[src/rtl/edge_detect_pkg.sv]
// Shared types and helpers for the multi-channel edge detector.
// Mode encoding per channel: 00 off, 01 rise, 10 fall, 11 both.
package edge_detect_pkg;

  typedef enum logic [1:0] {
    EDGE_OFF,
    EDGE_RISE,
    EDGE_FALL,
    EDGE_BOTH
  } edge_mode_t;

  localparam int MIN_SYNC_STAGES = 2;

  // True when a transition to new_lvl is an event of interest for mode m.
  function automatic logic edge_hit(edge_mode_t m, logic new_lvl);
    logic hit;
    hit = 1'b0;
    unique case (m)
      EDGE_OFF:  hit = 1'b0;
      EDGE_RISE: hit = new_lvl;
      EDGE_FALL: hit = ~new_lvl;
      EDGE_BOTH: hit = 1'b1;
      default:   hit = 1'b0;
    endcase
    return hit;
  endfunction

endpackage

[src/rtl/edge_chan.sv]
// One edge-detector channel: synchroniser, optional debounce, level/pulse/flag.
// Debounce counter present only when EDGE_DEBOUNCE_EN is defined.
module edge_chan
  import edge_detect_pkg::*;
#(
  parameter int SYNC_STAGES = 2
`ifdef EDGE_DEBOUNCE_EN
  ,
  parameter int DEBOUNCE_CYCLES = 4
`endif
) (
  input  logic       clk,
  input  logic       reset,
  input  logic       din,
  input  logic [1:0] mode,
  input  logic       clr,
  output logic       level,
  output logic       pulse,
  output logic       flag
);

  logic [SYNC_STAGES-1:0] sync_q;
  logic                   sync_s;
  logic                   chg;
  logic                   accept;
  edge_mode_t             m;

  assign sync_s = sync_q[SYNC_STAGES-1];
  assign chg    = sync_s ^ level;
  assign m      = edge_mode_t'(mode);

  // Shift the raw input through the synchroniser chain.
  always_ff @(posedge clk or negedge reset) begin
    if (!reset) begin
      sync_q <= '0;
    end else begin
      sync_q <= {sync_q[SYNC_STAGES-2:0], din};
    end
  end

`ifdef EDGE_DEBOUNCE_EN
  localparam int CW = $clog2(DEBOUNCE_CYCLES) + 1;
  localparam logic [CW-1:0] LAST = CW'(DEBOUNCE_CYCLES - 1);

  logic [CW-1:0] cnt;

  assign accept = chg && (cnt == LAST);

  // Count consecutive cycles the synced input disagrees with level.
  always_ff @(posedge clk or negedge reset) begin
    if (!reset) begin
      cnt <= '0;
    end else if (!chg || accept) begin
      cnt <= '0;
    end else begin
      cnt <= cnt + CW'(1);
    end
  end
`else
  assign accept = chg;
`endif

  // Accept a level change, emit the event pulse, keep the sticky flag.
  always_ff @(posedge clk or negedge reset) begin
    if (!reset) begin
      level <= 1'b0;
      pulse <= 1'b0;
      flag  <= 1'b0;
    end else begin
      flag <= pulse | (flag & ~clr);
      if (accept) begin
        level <= sync_s;
        pulse <= edge_hit(m, sync_s);
      end else begin
        pulse <= 1'b0;
      end
    end
  end

endmodule

[src/rtl/multi_edge_detect.sv]
// N_CH independent edge-detect channels plus an any-event summary.
// Define EDGE_DEBOUNCE_EN to add a DEBOUNCE_CYCLES stability filter.
module multi_edge_detect
  import edge_detect_pkg::*;
#(
  parameter int N_CH            = 4,
  parameter int SYNC_STAGES     = 2,
  parameter int DEBOUNCE_CYCLES = 4
) (
  input  logic              clk,
  input  logic              reset,
  input  logic [N_CH-1:0]   din,
  input  logic [2*N_CH-1:0] mode,
  input  logic [N_CH-1:0]   clr,
  output logic [N_CH-1:0]   level,
  output logic [N_CH-1:0]   pulse,
  output logic [N_CH-1:0]   flag,
  output logic              any_evt
);

  if (N_CH < 1) begin : g_bad_nch
    $error("multi_edge_detect: N_CH must be >= 1");
  end
  if (SYNC_STAGES < MIN_SYNC_STAGES) begin : g_bad_sync
    $error("multi_edge_detect: SYNC_STAGES too small");
  end
  if (DEBOUNCE_CYCLES < 1) begin : g_bad_deb
    $error("multi_edge_detect: DEBOUNCE_CYCLES must be >= 1");
  end

  for (genvar i = 0; i < N_CH; i++) begin : g_ch
    edge_chan #(
      .SYNC_STAGES(SYNC_STAGES)
`ifdef EDGE_DEBOUNCE_EN
      ,
      .DEBOUNCE_CYCLES(DEBOUNCE_CYCLES)
`endif
    ) u_chan (
      .clk  (clk),
      .reset(reset),
      .din  (din[i]),
      .mode (mode[2*i+1:2*i]),
      .clr  (clr[i]),
      .level(level[i]),
      .pulse(pulse[i]),
      .flag (flag[i])
    );
  end

  assign any_evt = |flag;

endmodule

[config.mk]
export PLATFORM = ihp-sg13g2
export DESIGN_NAME = multi_edge_detect
export DESIGN_NICKNAME = d
export VERILOG_FILES = /design/src/rtl/edge_detect_pkg.sv /design/src/rtl/edge_chan.sv /design/src/rtl/multi_edge_detect.sv
export SDC_FILE = /design/constraint.sdc
export NUM_CORES = 1
export LEC_CHECK = 0
export BUFFER_PORTS_ARGS = -buffer_cell sg13g2_buf_2
export CAP_MARGIN = 10
export CORE_AREA = 18 18 81 84
export CTS_BUF_LIST = sg13g2_buf_4
export CTS_CLUSTER_DIAMETER = 60
export DETAILED_ROUTE_END_ITERATION = 7
export DIE_AREA = 0 0 99 102
export PLACE_DENSITY = 0.61
export SYNTH_ARGS = -nofsm -noshare
export SYNTH_HDL_FRONTEND = slang
export SYNTH_SLANG_ARGS = --single-unit
[constraint.sdc]
create_clock -name clk -period 1.3 [get_ports clk]
set_input_delay 0.195 -clock clk [delete_from_list [all_inputs] [get_ports clk]]
set_output_delay 0.195 -clock clk [all_outputs]
set_load 0.02 [all_outputs]
==> results of run 1 <==
metal layers:
metal   vias to the layer above  GRT usage (%)
Metal2                      179           6.06
Metal4                        0              0
Metal3                        0           5.69
Metal5                        -              0
Metal1                      227              -
worst min path at each step:
stage	slack, ns	endpoint	cells past startpoint	startpoint
global route	0.09	g_ch[2].u_chan.sync_q[0]	1	din[2]
detailed placement	0.18	g_ch[2].u_chan.sync_q[1]	0	g_ch[2].u_chan.sync_q[0]
CTS	0.1	g_ch[2].u_chan.sync_q[0]	1	din[2]
global placement	0.18	g_ch[3].u_chan.sync_q[1]	0	g_ch[3].u_chan.sync_q[0]
finish	0.10	g_ch[2].u_chan.sync_q[0]	1	din[2]
floorplan	0.18	g_ch[0].u_chan.sync_q[1]	0	g_ch[0].u_chan.sync_q[0]
worst register-to-register path, delay by kind of cell, from the launching register on:
kind | cells | stage delay (ns)
DFF | 1 | 0.21
and+or+nand+nor | 1 | 0.11
AOI/OAI and AO/OA | 1 | 0.06
per-stage QoR:
stage / cell area, µm² / utilization, % / instances
2_1_floorplan: 1320 / - / 57
3_3_place_gp: 1470 / 36.7 / 73
3_5_place_dp: 1470 / 36.7 / 73
4_1_cts: 1540 / 38.5 / 78
5_1_grt: 1540 / 38.5 / 78
6_report: 1540 / 38.5 / 78
layout make-up:
| cell class | count | area [µm²] | share of cell area [%] |
|---|---|---|---|
| inverters | 4 | 21.8 | 1.41 |
| clock buffers | 5 | 72.6 | 4.71 |
| multi-input cells | 17 | 181 | 11.8 |
| repair buffers | 32 | 287 | 18.6 |
| flip-flops and latches | 20 | 980 | 63.5 |
cell families after synthesis:
group,share of synthesized area [%]
flip-flops,74.2
AND/OR/NAND/NOR,7.14
AO/OA/AOI/OAI,6.59
buffers and inverters,12.1
power by group through the flow:
stage / sequential [µW] / combinational, µW / clock [µW]
global route: 876 / 89.6 / 291
floorplan: 877 / 48.6 / 0
CTS: 874 / 83.9 / 266
detailed placement: 881 / 83.8 / 0
finish: 873 / 81.4 / 257
global placement: 881 / 82.6 / 0
flip-flops by register name, indices dropped and copies added (netlist names):
register / flops
g_ch.u_chan.pulse: 4
g_ch.u_chan.flag: 4
g_ch.u_chan.sync_q: 8
g_ch.u_chan.level: 4
cell usage in the layout, fill, tap and decap left out, drive strengths merged:
cell type	Yosys	routed
a21o	4	4
nand2	4	4
dfrbpq	20	20
buf	13	37
nand3b	4	4
or4	1	1
o21ai	4	4
inv	4	4
==> impl_metrics.ini, run 1 <==
[yosys]
synth.top_cell.area_share_pct = 74.2
netlist_area_um2 = 1320
ys_ff_latch = 20
seq_area_frac_synth_pct = 74.2
yosysWarnings = 1
syn_nets = 75
postSynthCellCount = 57
synth_area_leaders = dfrbpq_1, buf_1, a21o_1, nand3b_1, dlygate4sd2_1
synth.most_common_cell = dfrbpq_1
synth_largest_area_cell = dfrbpq_1
synthFlopType = dfrbpq_1
synth_common_cells = dfrbpq_1, buf_1
synth.distinct_cells = 9
synth.avg_cell_area_um2 = 23.2

[setup_path]
arrival_ns = 0.67
worst-path-buf-inv = 1
critPathKind = reg2out
r2r-start = g_ch[1].u_chan.level
cp-start-kind = flip-flop
path_cells = or4_1 -> buf_2
endpoint_kind = output port
critPathMaxStageDelay_ns = 0.20
r2r_slack_ns = 0.80
crit_family = simple AND/OR/NAND/NOR gates
critPathLaunch = g_ch[2].u_chan.flag
crit_slowest_cell = or4_1
timing.rr.end = g_ch[1].u_chan.pulse
crit_end = any_evt
cp.depth = 2
crit_fanout = 3
rr_worst_depth = 2
cp.required_ns = 1.11

[clock_network]
tritoncts = done
cts_setup_buffers = 0
numCtsBuffers = 5
clkTransAtPathRegs_ns = 0.04
clk_latency_ns = 0.18
clk_path_buf_depth = 2
cts.sinks = 20
cts_hold_buffers = 0
htree_levels = 2
cts_resized = 0
ctsRootBufferMaster = buf_4

[floorplan]
core_um2 = 4010
die-width_um = 99
ioPinCount = 31
fp.dieH_um = 102
start_util_pct = 32.9
num_rows = 17
tapCellCount = 0
die-area_um2 = 10100

[sta]
fmax_mhz = 1160
finalSetupViolations = 0
tns_ns = 0
maxSlewViolCount = 0
finalClockSkew_ns = 0.00224
maxSlewHeadroom_pct = 91.8
finalHoldViolCount = 0
fin_ws_ns = 0.436
fin_crit_ns = 0.864
max_slew.worst_pin.slew_ns = 0.207
rsz0062_at_grt = no
drv_fanout = 0
whs_ns = 0.103
post-route-period-util_pct = 66.4

[pwr]
power.total_uw = 1210
switching_share_pct = 14.1
pwr_density_cell_nw_per_um2 = 786
p_sw_uw = 171
pwr-share-comb_pct = 6.7
p_leak_uw = 0.162
power.internal_uw = 1040
p_seq_share_pct = 72.1
clkPwrFrac_pct = 21.2
ir_worst_vdd_mv = 2.14

[global_routing]
grt.total_usage_pct = 2.94
grt_max_degree = 9
grt_pass1_vias = 470
antenna_found_initial = 0
grt_pass1_wl_mm = 3.07
grt_remaining_overflow = 0

[routing]
wl_mm = 1.98
avgRoutedWirePerCell_um = 25.3
wl_metal4_um = 0
topRoutingLayerUsed = Metal3
dr.pass1.iters = 4
via_count = 406
drcViolationCount = 0
drtIter0Drc = 13
final_antenna_net_count = 0
vias_per_cell = 5.21
wl_metal3_mm = 1.07
wl_metal2_um = 903

[final_layout]
fill_cells = 257
antenna_cells = 0
drive_gt1_share_pct = 44.9
nets = 98
synthToLayoutAreaGrowth_pct = 16.8

[placement]
io_buffers = 30
hpwl_mm = 1.62
gp_congestion = 0.490
place_ws_ns = 0.600

[min_path]
hp-class = in2reg

[job]
drv_cap = 0

[outcome]
status = finished, final reports clean
(Power assumes the default switching activity.)
==> run 2, diff against run 1 <==
==> constraint.sdc (replaced) <==
create_clock -name clk -period 0.8 [get_ports clk]
set_input_delay 0.12 -clock clk [delete_from_list [all_inputs] [get_ports clk]]
set_output_delay 0.12 -clock clk [all_outputs]
set_load 0.02 [all_outputs]
==> impl_metrics.ini, run 2 (synthesis results as in run 1) <==
[final_layout]
top_register = g_ch.u_chan.sync_q
mostFrequentLayoutCell = buf_2
drive_gt1_share_pct = 48.1
fin_util_pct = 39.5
layout_common_cells = buf_2, dfrbpq_1, buf_4
antenna_cells = 0
largest_reg_flops = 8
synthToLayoutAreaGrowth_pct = 20.1
nets = 101

[setup_path]
cp-start-kind = flip-flop
critPathLaunch = g_ch[0].u_chan.flag
endpoint_kind = output port
crit_fanout = 2
timing.rr.end = g_ch[3].u_chan.flag
arrival_ns = 0.68
rr_worst_depth = 2
critPathKind = reg2out
r2r-start = g_ch[3].u_chan.flag
crit_end = any_evt
r2r_slack_ns = 0.32
cp.required_ns = 0.68

[global_routing]
grt_remaining_overflow = 0
grt_max_degree = 9
grt_pass1_wl_mm = 3.10
antenna_found_initial = 0
grt.total_usage_pct = 3.00
grt_pass1_vias = 501

[clock_network]
clkTransAtPathRegs_ns = 0.04
clk_latency_ns = 0.18
cts.sinks = 20
cts_hold_buffers = 0
htree_levels = 2
clk_path_buf_depth = 2
numCtsBuffers = 5
tritoncts = done
ctsRootBufferMaster = buf_4

[routing]
drcViolationCount = 0
drtIter0Drc = 25
final_antenna_net_count = 0
dr.pass1.iters = 2
wl_mm = 1.95
via_count = 419
vias_per_cell = 5.17
avgRoutedWirePerCell_um = 24.0

[floorplan]
start_util_pct = 32.9
num_rows = 17
fp.dieH_um = 102
die-width_um = 99
ioPinCount = 31
core_um2 = 4010
tapCellCount = 0
die-area_um2 = 10100

[sta]
max_slew.worst_pin.slew_ns = 0.110
fin_crit_ns = 0.804
post-route-period-util_pct = 101
finalClockSkew_ns = 0.000734
maxSlewHeadroom_pct = 95.6
whs_ns = 0.0229
finalHoldViolCount = 0
rsz0062_at_grt = yes
maxSlewViolCount = 0
drv_fanout = 0
fin_ws_ns = -0.00430
tns_ns = -0.00430
finalSetupViolations = 1
fmax_mhz = 1240

[placement]
hpwl_mm = 1.54
io_buffers = 30
place_ws_ns = 0.188
gp_congestion = 0.496

[pwr]
p_seq_share_pct = 71.2
p_sw_uw = 286
clkPwrFrac_pct = 21.2
power.internal_uw = 1710
p_leak_uw = 0.160
pwr_density_cell_nw_per_um2 = 1260
switching_share_pct = 14.4
ir_worst_vdd_mv = 1.97
pwr-share-comb_pct = 7.5

[min_path]
hp-class = in2reg

[outcome]
violations = negative setup slack
status = complete, but fails checks

[job]
drv_cap = 0
## run 2: layout make-up
type	count	area [µm²]
Timing Repair Buffer	35	327
Fill cell	249	2420
Clock buffer	5	72.6
Multi-Input combinational cell	17	181
Inverter	4	21.8
Sequential cell	20	983
## run 2: layer usage
metal	part of all wire, %	routed length [µm]	global-route usage (%)
Metal5	0	0	0
Metal4	0	0	0
Metal3	54	1060	5.54
Metal2	46	891	6.54
## run 2: power groups by stage
stage	combinational, µW	sequential [µW]	clock (µW)
after floorplan	78.9	1430	0
after global placement	136	1430	0
after detailed placement	137	1430	0
after CTS	151	1420	439
after global routing	166	1420	481
final	150	1420	423
## run 2: critical path, stage by stage (launching register included)
cell,delay (ns)
dfrbpq_2,0.19
or4_1,0.22
buf_8,0.09
## run 2: what timing repair did
| action | CTS | global route |
|---|---|---|
| gates resized for setup | 2 | 1 |
| setup buffers | 2 | 1 |
| pin swaps | 1 | 1 |
| endpoints found under the setup margin | 1 | 1 |
## run 2: through the flow
stage               power, µW  std cells  instance area [µm²]
floorplan                1500         57                 1320
global placement         1570         73                 1470
detailed placement       1570         73                 1470
CTS                      2010         80                 1580
global route             2070         81                 1590
finish                   1990         81                 1590
## run 2: worst min-delay path by stage
stage                             startpoint                        to  slack (ns)  cells after the start
finish                                din[2]  g_ch[2].u_chan.sync_q[0]        0.02                      1
global placement    g_ch[3].u_chan.sync_q[0]  g_ch[3].u_chan.sync_q[1]        0.18                      0
CTS                                   din[1]  g_ch[1].u_chan.sync_q[0]        0.02                      1
floorplan                             din[0]  g_ch[0].u_chan.sync_q[0]        0.15                      0
global route                          din[2]  g_ch[2].u_chan.sync_q[0]       0.008                      1
detailed placement  g_ch[2].u_chan.sync_q[0]  g_ch[2].u_chan.sync_q[1]        0.18                      0
==> run 3, diff against run 2 <==
--- a/config.mk
+++ b/config.mk
@@ -13,6 +13,7 @@
 export DETAILED_ROUTE_END_ITERATION = 7
 export DIE_AREA = 0 0 99 102
 export PLACE_DENSITY = 0.61
+export SETUP_SLACK_MARGIN = 0.5
 export SYNTH_ARGS = -nofsm -noshare
 export SYNTH_HDL_FRONTEND = slang
 export SYNTH_SLANG_ARGS = --single-unit
==> constraint.sdc (replaced) <==
create_clock -name clk -period 0.99 [get_ports clk]
set_input_delay 0.1485 -clock clk [delete_from_list [all_inputs] [get_ports clk]]
set_output_delay 0.1485 -clock clk [all_outputs]
set_load 0.02 [all_outputs]
==> impl_metrics.ini, run 3 (synthesis results as in run 1) <==
[final_layout]
antenna_cells = 0
fin_util_pct = 46.5
top_register = g_ch.u_chan.sync_q
drive_gt1_share_pct = 57.8
mostFrequentLayoutCell = buf_2
layout_common_cells = buf_2, buf_8, dfrbpq_2, dfrbpq_1, buf_1
nets = 110
synthToLayoutAreaGrowth_pct = 41.2
largest_reg_flops = 8

[floorplan]
num_rows = 17
ioPinCount = 31
tapCellCount = 0
die-area_um2 = 10100
fp.dieH_um = 102
die-width_um = 99
start_util_pct = 32.9
core_um2 = 4010

[min_path]
hold_path_end = g_ch[1].u_chan.sync_q[0]
hp-class = in2reg
min_path_cells = 1
min_from = din[1]

[sta]
fmax_mhz = 1210
post-route-period-util_pct = 83.2
tns_ns = 0
fin_ws_ns = 0.166
whs_ns = 0.0505
maxSlewHeadroom_pct = 91.6
rsz0062_at_grt = yes
maxSlewViolCount = 0
finalHoldViolCount = 0
max_slew.worst_pin.slew_ns = 0.211
finalSetupViolations = 0
finalClockSkew_ns = 0.00112
fin_crit_ns = 0.824
drv_fanout = 0

[placement]
hpwl_mm = 1.55
place_ws_ns = 0.336
gp_congestion = 0.489
io_buffers = 30

[routing]
wl_metal4_um = 2
wl_mm = 2.16
avgRoutedWirePerCell_um = 24.0
final_antenna_net_count = 0
wl_metal2_mm = 1.09
vias_per_cell = 4.94
drcViolationCount = 0
wl_metal3_mm = 1.07
drtIter0Drc = 22
dr.pass1.iters = 4
via_count = 445

[global_routing]
metal2_usage_pct = 6.72
metal3_usage_pct = 5.80
grt.metal4_usage_pct = 0
grt.total_usage_pct = 3.12
grt_max_degree = 9
grt_pass1_vias = 464
grt_pass1_wl_mm = 3.10
antenna_found_initial = 0
grt_busiest_layer = Metal2
grt_remaining_overflow = 0

[clock_network]
clk_path_buf_depth = 2
ctsRootBufferMaster = buf_4
clk_latency_ns = 0.18
cts_hold_buffers = 0
clkTransAtPathRegs_ns = 0.04
htree_levels = 2
tritoncts = done
cts.sinks = 20
numCtsBuffers = 5

[outcome]
status = finished, final reports clean

[setup_path]
critPathLaunch = g_ch[2].u_chan.flag
crit_fanout = 2
arrival_ns = 0.68
r2r_slack_ns = 0.36
timing.rr.end = g_ch[1].u_chan.flag
r2r-start = g_ch[1].u_chan.flag
cp.required_ns = 0.84
rr_worst_depth = 4
cp-start-kind = flip-flop
endpoint_kind = output port
critPathKind = reg2out

[pwr]
p_leak_uw = 0.151
pwr_density_cell_nw_per_um2 = 912
ir_worst_vdd_mv = 5.80

[job]
drv_cap = 0
-- run 3: changes by cell type in the layout (fill, tap and decap cells not counted) --
cell	previous run	this run
buf_1	3	8
nand2_2	0	1
dfrbpq_1	18	10
buf_2	31	22
dfrbpq_2	2	10
buf_8	1	14
nand2_1	4	3
-- run 3: power breakdown --
| part | internal [µW] | switching, µW |
|---|---|---|
| combinational | 130 | 69.9 |
| clock | 185 | 156 |
| sequential | 1140 | 20.1 |
-- run 3: how the worst max path moves through the flow --
| stage | cells after the start | slack [ns] | end |
|---|---|---|---|
| 6_report | 2 | 0.17 | any_evt |
| 5_1_grt | 2 | 0.13 | any_evt |
| 4_1_cts | 2 | 0.16 | any_evt |
| 3_5_place_dp | 2 | 0.34 | g_ch[2].u_chan.sync_q[0] |
| 3_3_place_gp | 2 | 0.35 | g_ch[2].u_chan.sync_q[1] |
| 2_1_floorplan | 1 | 0.42 | any_evt |
-- run 3: cell type report --
cell class	instances	area, µm²
flip-flops and latches	20	998
inverters	4	21.8
clock buffers	5	72.6
multi-input cells	17	185
fillers	231	2140
repair buffers	44	588
-- run 3: worst max-delay path, cell delays in order (launching register included) --
cell and delay, ns:
dfrbpq_2 0.18, or4_1 0.22, buf_8 0.09
-- run 3: metal layers --
metal / vias up / part of all wire (%)
Metal5: - / 0
Metal4: 0 / 0.093
Metal3: 2 / 49
Metal2: 190 / 50
Metal1: 253 / -
-- run 3: timing repair --
action                                  in CTS  in global routing
endpoints found under the hold margin        0                  0
setup buffers                                7                  5
resized for setup                           19                 12
pin swaps                                    1                  6
endpoints found under the setup margin      14                 20
-- run 3: metrics by stage --
stage	instance area [µm²]	power, µW	cells
6_report	1870	1700	90
5_1_grt	1870	1760	90
4_1_cts	1750	1680	85
3_5_place_dp	1470	1270	73
3_3_place_gp	1470	1260	73
2_1_floorplan	1320	1220	57
